<file path="config.mk">
export PLATFORM = asap7
export DESIGN_NAME = fwd_hazard_unit_flat
export DESIGN_NICKNAME = d
export VERILOG_FILES = /design/src/rtl/fwd_hazard_unit_pkg.sv /design/src/rtl/fwd_hazard_unit_if.sv /design/src/rtl/fwd_hazard_unit_scoreboard.sv /design/src/rtl/fwd_hazard_unit.sv /design/src/flat_wrapper.sv
export SDC_FILE = /design/constraint.sdc
export NUM_CORES = 1
export LEC_CHECK = 0
export BUFFER_PORTS_ARGS = -buffer_cell BUFx2_ASAP7_75t_R
export CORE_MARGIN = 2
export CORE_UTILIZATION = 40
export CORNER = TC
export DETAILED_ROUTE_END_ITERATION = 16
export GPL_TIMING_DRIVEN = 0
export PLACE_DENSITY_LB_ADDON = 0.05
export SYNTH_ARGS = -nofsm -noshare
export SYNTH_HDL_FRONTEND = slang
export SYNTH_SLANG_ARGS = --single-unit
</file>
<file path="constraint.sdc">
# times in ps, capacitances in fF
create_clock -name clk -period 260 [get_ports clk]
set_input_delay 26 -clock clk [delete_from_list [all_inputs] [get_ports clk]]
set_output_delay 26 -clock clk [all_outputs]
set_load 2 [all_outputs]
</file>
<file path="src/rtl/fwd_hazard_unit_pkg.sv">
// ----------------------------------------------------------------------------
// fwd_pkg
// Shared types and helpers for the forwarding / hazard unit.
//   stage_entry_t : one tracked in-flight instruction (valid, we, is_load, rd)
//   SEL_RF        : bypass select value meaning "read the register file"
//   sel_width()   : select width for a given tracking depth
// Optional feature macro used by the unit: FWD_MULTICYCLE_EN
// ----------------------------------------------------------------------------
package fwd_pkg;

    // rd is stored at a fixed maximum width so the struct does not depend on
    // the REG_AW parameter; narrower indices are zero-extended on entry.
    localparam int REG_AW_MAX = 8;
    localparam int SEL_RF     = 0;

    typedef struct packed {
        logic                  valid;
        logic                  we;
        logic                  is_load;
        logic [REG_AW_MAX-1:0] rd;
    } stage_entry_t;

    function automatic int sel_width(input int depth);
        return $clog2(depth + 1);
    endfunction

endpackage

</file>
<file path="src/rtl/fwd_hazard_unit_if.sv">
// ----------------------------------------------------------------------------
// fwd_hazard_unit_if
// Decode-side bundle between the decoder (master) and the forwarding/hazard
// unit (slave).
//   master drives : pipe_en, flush, issue_valid, issue_we, issue_is_load,
//                   issue_rd, issue_rs, issue_mc, mc_done, mc_done_rd
//   slave drives  : sel (per-source bypass select), stall
// issue_mc / mc_done / mc_done_rd only matter when FWD_MULTICYCLE_EN is set.
// ----------------------------------------------------------------------------
interface fwd_hazard_unit_if
    import fwd_pkg::*;
#(
    parameter int NUM_SRC   = 2,
    parameter int FWD_DEPTH = 2,
    parameter int REG_AW    = 5
);
    localparam int SEL_W = sel_width(FWD_DEPTH);

    logic                      pipe_en;
    logic                      flush;
    logic                      issue_valid;
    logic                      issue_we;
    logic                      issue_is_load;
    logic [REG_AW-1:0]         issue_rd;
    logic [NUM_SRC*REG_AW-1:0] issue_rs;
    logic                      issue_mc;
    logic                      mc_done;
    logic [REG_AW-1:0]         mc_done_rd;
    logic [NUM_SRC*SEL_W-1:0]  sel;
    logic                      stall;

    modport master (
        output pipe_en, flush, issue_valid, issue_we, issue_is_load,
               issue_rd, issue_rs, issue_mc, mc_done, mc_done_rd,
        input  sel, stall
    );

    modport slave (
        input  pipe_en, flush, issue_valid, issue_we, issue_is_load,
               issue_rd, issue_rs, issue_mc, mc_done, mc_done_rd,
        output sel, stall
    );

endinterface

</file>
<file path="src/rtl/fwd_hazard_unit_scoreboard.sv">
// ----------------------------------------------------------------------------
// fwd_scoreboard
// Busy bitmap for registers owned by the multicycle unit (mul/div).
//   clk, rst_n        : clock, async active-low reset (all bits cleared)
//   set_en, set_rd    : mark set_rd busy (x0 is never marked)
//   clr_en, clr_rd    : multicycle write-back frees clr_rd
//   rs_i              : NUM_SRC packed source indices to look up
//   rs_busy_o         : per-source busy flag (x0 never busy)
//   rd_i, rd_busy_o   : destination lookup for WAW
// Lookups read the registered bitmap, so a register freed this cycle is seen
// as free on the following cycle. A set and clear of the same rd in the same
// cycle leaves the bit set.
// ----------------------------------------------------------------------------
module fwd_scoreboard #(
    parameter int NUM_SRC = 2,
    parameter int REG_AW  = 5
) (
    input  logic                      clk,
    input  logic                      rst_n,
    input  logic                      set_en,
    input  logic [REG_AW-1:0]         set_rd,
    input  logic                      clr_en,
    input  logic [REG_AW-1:0]         clr_rd,
    input  logic [NUM_SRC*REG_AW-1:0] rs_i,
    output logic [NUM_SRC-1:0]        rs_busy_o,
    input  logic [REG_AW-1:0]         rd_i,
    output logic                      rd_busy_o
);
    localparam int NREG = 2 ** REG_AW;

    logic [NREG-1:0] busy_q;

    always_ff @(posedge clk or negedge rst_n) begin
        if (!rst_n) begin
            busy_q <= '0;
        end else begin
            if (clr_en)
                busy_q[clr_rd] <= 1'b0;
            // later assignment wins: set overrides a same-cycle clear
            if (set_en && (set_rd != '0))
                busy_q[set_rd] <= 1'b1;
        end
    end

    for (genvar s = 0; s < NUM_SRC; s++) begin : g_lookup
        logic [REG_AW-1:0] rs;
        assign rs           = rs_i[s*REG_AW +: REG_AW];
        assign rs_busy_o[s] = (rs != '0) && busy_q[rs];
    end

    assign rd_busy_o = (rd_i != '0) && busy_q[rd_i];

endmodule

</file>
<file path="src/rtl/fwd_hazard_unit.sv">
// ----------------------------------------------------------------------------
// fwd_hazard_unit
// Forwarding and hazard unit for the integer pipeline. Tracks the destination
// of in-flight instructions over FWD_DEPTH stages after decode and returns a
// bypass select per source operand plus a decode stall for load-use hazards.
//   clk   : core clock
//   rst_n : async active-low reset, clears all tracked state
//   bus   : fwd_hazard_unit_if.slave (issue inputs, sel / stall outputs)
// sel[s] = 0 reads the register file, k selects stage k (1 = EX output).
// Optional macro FWD_MULTICYCLE_EN adds a busy scoreboard for the multicycle
// unit and interlocks RAW/WAW against it; without it issue_mc, mc_done and
// mc_done_rd are ignored and mc instructions are tracked as ordinary entries.
// ----------------------------------------------------------------------------
module fwd_hazard_unit
    import fwd_pkg::*;
#(
    parameter int NUM_SRC   = 2,
    parameter int FWD_DEPTH = 2,
    parameter int REG_AW    = 5
) (
    input  logic               clk,
    input  logic               rst_n,
    fwd_hazard_unit_if.slave   bus
);
    localparam int SEL_W = sel_width(FWD_DEPTH);

    stage_entry_t stage_q [1:FWD_DEPTH];
    stage_entry_t stage_d [1:FWD_DEPTH];
    stage_entry_t issue_entry;

    logic [NUM_SRC-1:0] lu_hit;
    logic               mc_hazard;
    logic               stall;
    logic               accept;
    logic               enter;

    assign issue_entry.valid   = 1'b1;
    assign issue_entry.we      = bus.issue_we;
    assign issue_entry.is_load = bus.issue_is_load;
    assign issue_entry.rd      = REG_AW_MAX'(bus.issue_rd);

    for (genvar s = 0; s < NUM_SRC; s++) begin : g_src
        logic [REG_AW-1:0]     rs;
        logic [REG_AW_MAX-1:0] rs_ext;
        logic [SEL_W-1:0]      sel_s;

        assign rs     = bus.issue_rs[s*REG_AW +: REG_AW];
        assign rs_ext = REG_AW_MAX'(rs);

        // walk oldest to youngest so the youngest matching stage is kept
        always_comb begin
            sel_s = SEL_W'(SEL_RF);
            for (int k = FWD_DEPTH; k >= 1; k--) begin
                if ((rs != '0) && stage_q[k].valid && stage_q[k].we &&
                    (stage_q[k].rd == rs_ext))
                    sel_s = SEL_W'(k);
            end
        end

        // a load still in stage 1 has no data yet
        assign lu_hit[s] = (rs != '0) && stage_q[1].valid && stage_q[1].we &&
                           stage_q[1].is_load && (stage_q[1].rd == rs_ext);

        assign bus.sel[s*SEL_W +: SEL_W] = sel_s;
    end

`ifdef FWD_MULTICYCLE_EN
    logic [NUM_SRC-1:0] rs_busy;
    logic               rd_busy;

    fwd_scoreboard #(
        .NUM_SRC (NUM_SRC),
        .REG_AW  (REG_AW)
    ) u_scoreboard (
        .clk       (clk),
        .rst_n     (rst_n),
        .set_en    (accept && bus.issue_mc && bus.issue_we),
        .set_rd    (bus.issue_rd),
        .clr_en    (bus.mc_done),
        .clr_rd    (bus.mc_done_rd),
        .rs_i      (bus.issue_rs),
        .rs_busy_o (rs_busy),
        .rd_i      (bus.issue_rd),
        .rd_busy_o (rd_busy)
    );

    assign mc_hazard = (|rs_busy) || (bus.issue_we && rd_busy);
    // multicycle results come back through the scoreboard, not the stages
    assign enter     = accept && !bus.issue_mc;
`else
    logic unused_mc;
    assign unused_mc = ^{bus.issue_mc, bus.mc_done, bus.mc_done_rd};
    assign mc_hazard = 1'b0;
    assign enter     = accept;
`endif

    assign stall     = bus.issue_valid && ((|lu_hit) || mc_hazard);
    assign bus.stall = stall;
    // flush squashes decode even when it is also stalling
    assign accept    = bus.pipe_en && bus.issue_valid && !stall && !bus.flush;

    always_comb begin
        for (int k = 1; k <= FWD_DEPTH; k++)
            stage_d[k] = stage_q[k];
        if (bus.pipe_en) begin
            for (int k = FWD_DEPTH; k >= 2; k--)
                stage_d[k] = stage_q[k-1];
            stage_d[1] = enter ? issue_entry : '0;
        end
    end

    always_ff @(posedge clk or negedge rst_n) begin
        if (!rst_n) begin
            for (int k = 1; k <= FWD_DEPTH; k++)
                stage_q[k] <= '0;
        end else begin
            for (int k = 1; k <= FWD_DEPTH; k++)
                stage_q[k] <= stage_d[k];
        end
    end

endmodule

</file>
<file path="src/flat_wrapper.sv">
// flat-port wrapper written by rule: the top's interface ports become plain ports
module fwd_hazard_unit_flat import fwd_pkg::*;
#(
    parameter int NUM_SRC   = 2,
    parameter int FWD_DEPTH = 2,
    parameter int REG_AW    = 5
)
  (clk, rst_n, bus_pipe_en, bus_flush, bus_issue_valid, bus_issue_we, bus_issue_is_load, bus_issue_rd, bus_issue_rs, bus_issue_mc, bus_mc_done, bus_mc_done_rd, bus_sel, bus_stall);
  fwd_hazard_unit_if #(.NUM_SRC(NUM_SRC), .FWD_DEPTH(FWD_DEPTH), .REG_AW(REG_AW)) bus_i ();
  input  logic clk;
  input  logic rst_n;
  input wire logic [$bits(bus_i.pipe_en)-1:0] bus_pipe_en;
  input wire logic [$bits(bus_i.flush)-1:0] bus_flush;
  input wire logic [$bits(bus_i.issue_valid)-1:0] bus_issue_valid;
  input wire logic [$bits(bus_i.issue_we)-1:0] bus_issue_we;
  input wire logic [$bits(bus_i.issue_is_load)-1:0] bus_issue_is_load;
  input wire logic [$bits(bus_i.issue_rd)-1:0] bus_issue_rd;
  input wire logic [$bits(bus_i.issue_rs)-1:0] bus_issue_rs;
  input wire logic [$bits(bus_i.issue_mc)-1:0] bus_issue_mc;
  input wire logic [$bits(bus_i.mc_done)-1:0] bus_mc_done;
  input wire logic [$bits(bus_i.mc_done_rd)-1:0] bus_mc_done_rd;
  output wire logic [$bits(bus_i.sel)-1:0] bus_sel;
  output wire logic [$bits(bus_i.stall)-1:0] bus_stall;
  assign bus_i.pipe_en = bus_pipe_en;
  assign bus_i.flush = bus_flush;
  assign bus_i.issue_valid = bus_issue_valid;
  assign bus_i.issue_we = bus_issue_we;
  assign bus_i.issue_is_load = bus_issue_is_load;
  assign bus_i.issue_rd = bus_issue_rd;
  assign bus_i.issue_rs = bus_issue_rs;
  assign bus_i.issue_mc = bus_issue_mc;
  assign bus_i.mc_done = bus_mc_done;
  assign bus_i.mc_done_rd = bus_mc_done_rd;
  assign bus_sel = bus_i.sel;
  assign bus_stall = bus_i.stall;
  fwd_hazard_unit #(.NUM_SRC(NUM_SRC), .FWD_DEPTH(FWD_DEPTH), .REG_AW(REG_AW)) u_core (.clk(clk), .rst_n(rst_n), .bus(bus_i));
endmodule
</file>
<file path="asap7_excerpts/config.mk">
# Excerpt of asap7/config.mk
# A value set with ?= is a default, which the design's own settings replace.
export DONT_USE_CELLS          = *x1p*_ASAP7* *xp*_ASAP7*
export DONT_USE_CELLS          += SDF* ICG*
export MIN_ROUTING_LAYER       ?= M2
export MIN_CLK_ROUTING_LAYER   ?= M4
export MAX_ROUTING_LAYER       ?= M7
</file>
<file path="asap7_excerpts/tech.lef">
# Excerpt of asap7/lef/asap7_tech_1x_201209.lef
LAYER M2
  TYPE ROUTING ;
  DIRECTION HORIZONTAL ;
  WIDTH 0.018 ;
  PITCH 0.045 0.036 ;
END M2
LAYER M3
  TYPE ROUTING ;
  DIRECTION VERTICAL ;
  PITCH 0.036 ;
  WIDTH 0.018 ;
END M3
LAYER M4
  TYPE ROUTING ;
  DIRECTION HORIZONTAL ;
  PITCH 0.048 ;
  WIDTH 0.024 ;
END M4
LAYER M5
  TYPE ROUTING ;
  DIRECTION VERTICAL ;
  PITCH 0.048 ;
  WIDTH 0.024 ;
END M5
LAYER M6
  TYPE ROUTING ;
  DIRECTION HORIZONTAL ;
  PITCH 0.064 ;
  WIDTH 0.032 ;
END M6
LAYER M7
  TYPE ROUTING ;
  DIRECTION VERTICAL ;
  PITCH 0.064 ;
  WIDTH 0.032 ;
  TYPE ROUTING ;
  DIRECTION VERTICAL ;
END M7
# Excerpt of asap7/lef/asap7sc7p5t_28_R_1x_220121a.lef
SITE asap7sc7p5t
  CLASS CORE ;
  SIZE 0.054 BY 0.270 ;
END asap7sc7p5t
</file>
<file path="asap7_excerpts/setRC.tcl">
# Excerpt of asap7/setRC.tcl
# kohm/um and fF/um, for estimates until the routed wires are extracted.
set_layer_rc -layer M2 -resistance 4.62311E-02 -capacitance 1.84542E-01
set_layer_rc -layer M3 -resistance 3.63251E-02 -capacitance 1.53955E-01
set_layer_rc -layer M4 -resistance 2.03083E-02 -capacitance 1.89434E-01
set_layer_rc -layer M5 -resistance 1.93005E-02 -capacitance 1.71593E-01
set_layer_rc -layer M6 -resistance 1.18619E-02 -capacitance 1.76146E-01
set_layer_rc -layer M7 -resistance 1.25311E-02 -capacitance 1.47030E-01
set_wire_rc -signal -resistance 3.23151E-02 -capacitance 1.73323E-01
set_wire_rc -clock -resistance 5.13971E-02 -capacitance 1.44549E-01
</file>
<file path="asap7_excerpts/cells.lib">
/* Parts of the Liberty data used for synthesis and timing (excerpt, values as in the source). It
   holds, for a selection of cell families, the type with the most instances after synthesis. It
   also covers part of the worst setup path after layout. Delay tables are given for some arcs of
   that path, cut to the rows and columns near its slews and loads. Where several tables fit an
   arc's edges, the slowest sets its delay; tables that set no delay on this path are left out. All
   files have the units and conditions of the first. Everything else is left out. */
/* asap7/lib/NLDM/asap7sc7p5t_AO_RVT_TT_nldm_211120.lib.gz */
library (asap7sc7p5t_AO_RVT_TT_nldm_211120) {
  delay_model : table_lookup;
  capacitive_load_unit (1,ff);
  leakage_power_unit : "1pW";
  time_unit : "1ps";
  voltage_unit : "1V";
  nom_temperature : 25;
  nom_voltage : 0.7;
  operating_conditions (PVT_0P7V_25C) {
    process : 1;
    temperature : 25;
    voltage : 0.7;
  }
  cell (AO32x1_ASAP7_75t_R) {
    area : 0.11664;
    leakage_power () {
      value : 118.948;
    }
    pin (Y) {
      direction : output;
      function : "(A1 * A2 * A3) + (B1 * B2)";
      max_capacitance : 46.08;
    }
    pin (A1) {
      direction : input;
      capacitance : 0.502399;
      rise_capacitance : 0.498511;
      fall_capacitance : 0.502399;
    }
    pin (A2) {
      direction : input;
      capacitance : 0.416872;
      rise_capacitance : 0.416872;
      fall_capacitance : 0.413182;
    }
    pin (A3) {
      direction : input;
      capacitance : 0.465327;
      rise_capacitance : 0.465327;
      fall_capacitance : 0.461051;
    }
    pin (B1) {
      direction : input;
      capacitance : 0.443051;
      rise_capacitance : 0.443051;
      fall_capacitance : 0.443037;
    }
    pin (B2) {
      direction : input;
      capacitance : 0.401133;
      rise_capacitance : 0.401133;
      fall_capacitance : 0.395474;
    }
  }
}
/* asap7/lib/NLDM/asap7sc7p5t_INVBUF_RVT_TT_nldm_220122.lib.gz */
library (asap7sc7p5t_INVBUF_RVT_TT_nldm_211120) {
  lu_table_template (delay_template_7x7_x1) {
    variable_1 : input_net_transition;
    variable_2 : total_output_net_capacitance;
  }
  cell (BUFx6f_ASAP7_75t_R) {
    area : 0.1458;
    pin (Y) {
      direction : output;
      function : "A";
      max_capacitance : 184.32;
      timing () {
        related_pin : "A";
        timing_sense : positive_unate;
        timing_type : combinational;
        cell_rise (delay_template_7x7_x1) {
          index_1 ("5, 10, 20");
          index_2 ("2.88, 5.76");
          values ( \
            "14.6889, 17.1104", \
            "16.4199, 18.8364", \
            "19.7255, 22.1322" \
          );
        }
      }
    }
    pin (A) {
      direction : input;
      capacitance : 1.20287;
      rise_capacitance : 1.20169;
      fall_capacitance : 1.20287;
    }
  }
  cell (INVx1_ASAP7_75t_R) {
    area : 0.04374;
    leakage_power () {
      value : 51.1588;
    }
    pin (Y) {
      direction : output;
      function : "!A";
      max_capacitance : 46.08;
    }
    pin (A) {
      direction : input;
      capacitance : 0.619928;
      rise_capacitance : 0.619928;
      fall_capacitance : 0.619647;
    }
  }
  cell (INVx2_ASAP7_75t_R) {
    area : 0.05832;
    pin (Y) {
      direction : output;
      function : "!A";
      max_capacitance : 92.16;
      timing () {
        related_pin : "A";
        timing_sense : negative_unate;
        timing_type : combinational;
        cell_rise (delay_template_7x7_x1) {
          index_1 ("20, 40");
          index_2 ("1.44, 2.88, 5.76");
          values ( \
            "11.0707, 14.8192, 20.7805", \
            "14.8689, 20.0835, 27.8112" \
          );
        }
      }
    }
    pin (A) {
      direction : input;
      capacitance : 1.19281;
      rise_capacitance : 1.19281;
      fall_capacitance : 1.19161;
    }
  }
}
/* asap7/lib/NLDM/asap7sc7p5t_OA_RVT_TT_nldm_211120.lib.gz */
library (asap7sc7p5t_OA_RVT_TT_nldm_211120) {
  lu_table_template (delay_template_7x7_x1) {
    variable_1 : input_net_transition;
    variable_2 : total_output_net_capacitance;
  }
  cell (OA211x2_ASAP7_75t_R) {
    area : 0.11664;
    pin (Y) {
      direction : output;
      function : "(A1 * B * C) + (A2 * B * C)";
      max_capacitance : 92.16;
      timing () {
        related_pin : "A2";
        timing_sense : positive_unate;
        timing_type : combinational;
        cell_rise (delay_template_7x7_x1) {
          index_1 ("10, 20");
          index_2 ("1.44, 2.88");
          values ( \
            "26.9436, 31.0814", \
            "29.9906, 34.1595" \
          );
        }
      }
    }
    pin (A1) {
      direction : input;
      capacitance : 0.488092;
      rise_capacitance : 0.483123;
      fall_capacitance : 0.488092;
    }
    pin (A2) {
      direction : input;
      capacitance : 0.516908;
      rise_capacitance : 0.516651;
      fall_capacitance : 0.516908;
    }
    pin (B) {
      direction : input;
      capacitance : 0.393812;
      rise_capacitance : 0.393812;
      fall_capacitance : 0.387549;
    }
    pin (C) {
      direction : input;
      capacitance : 0.404454;
      rise_capacitance : 0.404454;
      fall_capacitance : 0.395856;
    }
  }
}
/* asap7/lib/NLDM/asap7sc7p5t_SEQ_RVT_TT_nldm_220123.lib */
library (asap7sc7p5t_SEQ_RVT_TT_nldm_220123) {
  lu_table_template (delay_template_7x7) {
    variable_1 : input_net_transition;
    variable_2 : total_output_net_capacitance;
  }
  cell (DFFASRHQNx1_ASAP7_75t_R) {
    area : 0.37908;
    leakage_power () {
      value : 288.555;
    }
    pin (QN) {
      direction : output;
      function : "IQN";
      max_capacitance : 46.08;
      timing () {
        related_pin : "CLK";
        timing_sense : non_unate;
        timing_type : rising_edge;
        cell_rise (delay_template_7x7) {
          index_1 ("20, 40");
          index_2 ("1.44, 2.88, 5.76");
          values ( \
            "61.5683, 70.0939, 84.197", \
            "67.1315, 75.668, 89.7751" \
          );
        }
      }
    }
    pin (CLK) {
      direction : input;
      capacitance : 0.462899;
      rise_capacitance : 0.462899;
      fall_capacitance : 0.461096;
    }
    pin (D) {
      direction : input;
      capacitance : 0.561679;
      rise_capacitance : 0.561679;
      fall_capacitance : 0.558755;
    }
    pin (RESETN) {
      direction : input;
      capacitance : 0.73979;
      rise_capacitance : 0.73979;
      fall_capacitance : 0.737324;
    }
    pin (SETN) {
      direction : input;
      capacitance : 1.07945;
      rise_capacitance : 1.07724;
      fall_capacitance : 1.07945;
    }
    ff (IQN,IQNN) {
      clear : "!SETN";
      clocked_on : "CLK";
      next_state : "!D";
      preset : "!RESETN";
    }
  }
}
/* asap7/lib/NLDM/asap7sc7p5t_SIMPLE_RVT_TT_nldm_211120.lib.gz */
library (asap7sc7p5t_SIMPLE_RVT_TT_nldm_211120) {
  lu_table_template (delay_template_7x7_x1) {
    variable_1 : input_net_transition;
    variable_2 : total_output_net_capacitance;
  }
  cell (OR5x1_ASAP7_75t_R) {
    area : 0.11664;
    pin (Y) {
      direction : output;
      function : "(A) + (B) + (C) + (D) + (E)";
      max_capacitance : 46.08;
      timing () {
        related_pin : "E";
        timing_sense : positive_unate;
        timing_type : combinational;
        cell_fall (delay_template_7x7_x1) {
          index_1 ("10, 20, 40");
          index_2 ("0.72, 1.44, 2.88, 5.76");
          values ( \
            "46.5301, 51.051, 58.3369, 70.1981", \
            "48.4148, 52.9409, 60.2208, 72.0801", \
            "51.6454, 56.1852, 63.4548, 75.3126" \
          );
        }
      }
    }
    pin (A) {
      direction : input;
      capacitance : 0.516661;
      rise_capacitance : 0.516661;
      fall_capacitance : 0.515297;
    }
    pin (B) {
      direction : input;
      capacitance : 0.469667;
      rise_capacitance : 0.458156;
      fall_capacitance : 0.469667;
    }
    pin (C) {
      direction : input;
      capacitance : 0.468006;
      rise_capacitance : 0.456165;
      fall_capacitance : 0.468006;
    }
    pin (D) {
      direction : input;
      capacitance : 0.468636;
      rise_capacitance : 0.457041;
      fall_capacitance : 0.468636;
    }
    pin (E) {
      direction : input;
      capacitance : 0.505944;
      rise_capacitance : 0.493509;
      fall_capacitance : 0.505944;
    }
  }
  cell (XNOR2x2_ASAP7_75t_R) {
    area : 0.16038;
    leakage_power () {
      value : 236.537;
    }
    pin (Y) {
      direction : output;
      function : "(A * B) + (!A * !B)";
      max_capacitance : 92.16;
      timing () {
        related_pin : "B";
        timing_sense : negative_unate;
        timing_type : combinational;
        when : "!A";
        cell_fall (delay_template_7x7_x1) {
          index_1 ("20, 40");
          index_2 ("1.44, 2.88");
          values ( \
            "38.2382, 41.883", \
            "42.1618, 45.8018" \
          );
        }
      }
    }
    pin (A) {
      direction : input;
      capacitance : 0.972655;
      rise_capacitance : 0.968393;
      fall_capacitance : 0.972655;
    }
    pin (B) {
      direction : input;
      capacitance : 0.940348;
      rise_capacitance : 0.940348;
      fall_capacitance : 0.83577;
    }
  }
}
</file>
Use of the excerpt's cells after synthesis
{ "synth_cells_by_type": {"columns": ["cell", "count", "total_area_um2"], "rows": [
  ["DFFASRHQNx1", 15, 5.686],
  ["INVx1", 14, 0.612],
  ["XNOR2x2", 10, 1.604],
  ["AO32x1", 7, 0.816],
  ["OR5x1", 4, 0.467],
  ["OA211x2", 1, 0.117],
  ["types not in the excerpt (12)", 37, 4.170],
  ["total", 88, 13.472]
]} }

Slew, load and delay along the final worst setup path
With extracted wires. A load is pins plus wire; the timer also models wire resistance, so a delay can differ from the table's value at that load.
{ "layout_launch": {"path_type": "reg2out", "launch_clk_at_ps": 43.6} }
{ "layout_path_arcs": {"columns": ["cell", "pins", "edge_in_out", "input_wire_delay_ps", "in_slew_ps", "fanout", "load_cap_fF", "cell_delay_ps", "t_out_ps"], "rows": [
  ["DFFASRHQNx1", "CLK -> QN", "rise -> rise", 0.0, 27.1, 3, 2.72, 71.0, 114.6],
  ["XNOR2x2", "B -> Y", "rise -> fall", 0.3, 38.3, 1, 0.75, 40.1, 155.0],
  ["OR4x1", "D -> Y", "fall -> fall", 0.1, 9.7, 1, 0.61, 37.0, 192.0],
  ["OR5x1", "E -> Y", "fall -> fall", 0.0, 13.0, 3, 2.80, 58.3, 250.4],
  ["INVx2", "A -> Y", "fall -> rise", 0.4, 31.8, 2, 1.29, 12.8, 263.6],
  ["OA211x2", "A2 -> Y", "rise -> rise", 0.1, 13.9, 1, 1.28, 27.6, 291.3],
  ["BUFx6f", "A -> Y", "rise -> rise", 0.1, 13.4, 1, 2.24, 16.9, 308.4]
]} }
{ "layout_path_end": {"arrival_ps": 308.7, "t_required_ps": 234.0, "setup_slack_ps": -74.7} }

==> results.toml <==
[outcome]
status = "finished, violations left"
violations = "negative setup slack"

[synth]
synth_comb_area_leader = "XOR/XNOR gates"
yosysUniqueCellTypes = 18
synth-simple-area-share = 0.1407
synth_xor_area_frac = 0.2381
ys_ff_latch = 15
yosys_warnings = 1
synth-compound-area-share = 0.1396
yosys.area_share.adder = 0
postSynthCellCount = 88
ys_seq_area_frac = 0.4221
synth_area_per_cell_um2 = 0.1531
synth_area_um2 = 13.47

[routing]
drc = 0
drt_iter0_drc = 30
firstDrtPassIters = 2
vias_per_cell = 5.770
detail-route-antenna-nets = 0
routed-via-count = 1056
wl_per_cell_um = 1.705
wl_um = 312

[sta]
fin_skew_ps = 3.128
setup_viol = 13
finalMaxSlewViolations = 0
min_period_over_period = 1.287
fin_ws_ps = -74.66
fmax_ghz = 2.988
rsz0062_at_grt = "true"
min_period_ps = 334.7
worst_pin_slew_ps = 67.11
finalHoldViolations = 0
relSlewSlack = 0.7903
holdWs_ps = 2.228

[power]
power_density_nw_per_um2 = 7597
power.total_uw = 140.6
p_clk_frac = 0.268
p_leak_nw = 12.63
pwr-share-comb = 0.308
p_sw_frac = 0.3116
internal_power_uw = 96.75
peakVddDrop_mv = 3.611
power.switching_uw = 43.80
seqPwrFrac = 0.424

[layout]
final_common_cell = "BUFx2"
seq_area_um2 = 5.686
final_cell_mix = "BUFx2 (35), DFFASRHQNx1 (15), TIEHIx1 (15)"
antenna_cells = 0
nNetsFinal = 173
drive_gt1_frac = 0.5175
area_growth_pct = 37.34
multiInputGateArea_um2 = 6.984
regMostFlops = "u_core.stage_q"
fillerInstances = 197
reg.largest.list = "u_core.stage_q (15)"
largest_reg_flops = 15

[clock_network]
path_clk_slew_ps = 27
cts_buffers = 3
cts.htree.levels = 1
cts_tree = "done"
clock-sinks = 15
clock_latency_ps = 44
root_buffer = "BUFx2"
cts_max_path_buffers = 2

[global_route]
grt_pass1_wl_um = 493
first_global_vias = 958
gr-usage-all-layers = 0.04066
grt_overflow = 0
grt_max_degree = 16

[hold_path]
hp-class = "in2reg"

[floorplan]
start_util = 0.4358
die-height_um = 9.803
core-area_um2 = 30.91
rows = 20
die_w_um = 9.803
die_area_um2 = 96.10
ios = 34

[worst_setup_path]
path_max_fanout = 3
arrival_ps = 309
crit_type = "reg2out"
required_ps = 234
crit_path_start_kind = "register"
end_kind = "primary output"

[placed_design]
hpwl_um = 247.4
gp_congestion = 0.5050
port_buffers = 26

[flow_run]
drv_cap = 0
[cells in the mapped netlist (all sizes together)]
library cell  instances  share of area
AO32                  7          0.061
INV                  14          0.045
TIEHI                 1         0.0032
AO21                  1         0.0076
XOR2                 10           0.12
XNOR2                10           0.12
NOR2                  1         0.0065
OR4                   2          0.015
AND4                  2          0.015
OA211                 1         0.0087
BUF                   2          0.011
NAND2                 7          0.045
AND5                  2          0.017
AND3                  1         0.0065
DFFASRHQN            15           0.42
OA21                  7          0.053
AO22                  1         0.0097
OR5                   4          0.035
[layout make-up]
cell class,count,share of cell area
Tie cell,15,0.03546
Sequential cell,15,0.3073
Buffer,2,0.007880
Timing Repair Buffer,37,0.1584
Tap cell,40,0.06304
Multi-Input combinational cell,56,0.3775
Clock buffer,4,0.01576
Inverter,14,0.03467
[worst max-delay path: stages, from the launching register on]
cell,delay [ps]
DFFASRHQNx1,71
XNOR2x2,40
OR4x1,37
OR5x1,58
INVx2,13
OA211x2,28
BUFx6f,17
[cell families (layout without fill, tap and decap cells)]
family,Yosys count,after routing
flops,15,15
xor+xnor,20,20
other cells,1,15
compound gates,17,17
simple gates,19,19
buf+inv,16,57
[power groups by stage]
stage	Combinational, mW	Sequential [mW]	Clock [mW]
CTS	0.0410	0.0598	0.0385
floorplan	0.0296	0.0605	0
detailed placement	0.0404	0.0613	0
global route	0.0454	0.0601	0.0405
global placement	0.0403	0.0612	0
finish	0.0433	0.0596	0.0376
[layer usage]
layer | wire [um] | global-route usage | part of all wire | vias to the layer above
M2 | 129 | 0.09320 | 0.41 | 588
M7 | 0 | 0 | 0 | -
M4 | 42 | 0.02616 | 0.13 | 12
M5 | 12 | 0.01731 | 0.038 | 0
M1 | - | - | - | 401
M6 | 0 | 0 | 0 | 0
M3 | 128 | 0.06520 | 0.41 | 55
[per-stage QoR]
stage / util / setup WS, ps / TNS [ps] / area, um^2 / instances
after global placement: 0.5557 / -25.61 / -192.7 / 17.18 / 168
after global routing: 0.5986 / -83.42 / -579.8 / 18.50 / 183
after detailed placement: 0.5557 / -25.13 / -193.7 / 17.18 / 168
final: 0.5986 / -74.66 / -480.2 / 18.50 / 183
after CTS: 0.5736 / -76.17 / -488.0 / 17.73 / 174
after floorplan: - / -5.002 / -41.92 / 14.11 / 102
[worst paths after layout]
check,from,to,slack (ps),cells after the start
max,u_core.stage_q[11],bus_stall,-75,6
min,bus_issue_rd[3],u_core.stage_q[14],2,2
min reg2reg,u_core.stage_q[10],u_core.stage_q[10],71,2
min in group asynchronous,rst_n,u_core.stage_q[10],14,3
max in group asynchronous,rst_n,u_core.stage_q[3],225,3
max reg2reg,u_core.stage_q[11],u_core.stage_q[13],-24,5
[timing repair]
| action | in CTS | in global routing |
|---|---|---|
| pin swaps | 14 | 9 |
| setup buffers | 0 | 3 |
| hold endpoints to repair | 15 | 6 |
| gates cloned | 0 | 0 |
| resized for setup | 5 | 2 |
| hold buffers | 2 | 6 |
| endpoints found under the setup margin | 13 | 13 |
Power figures use the tool's default switching activity.
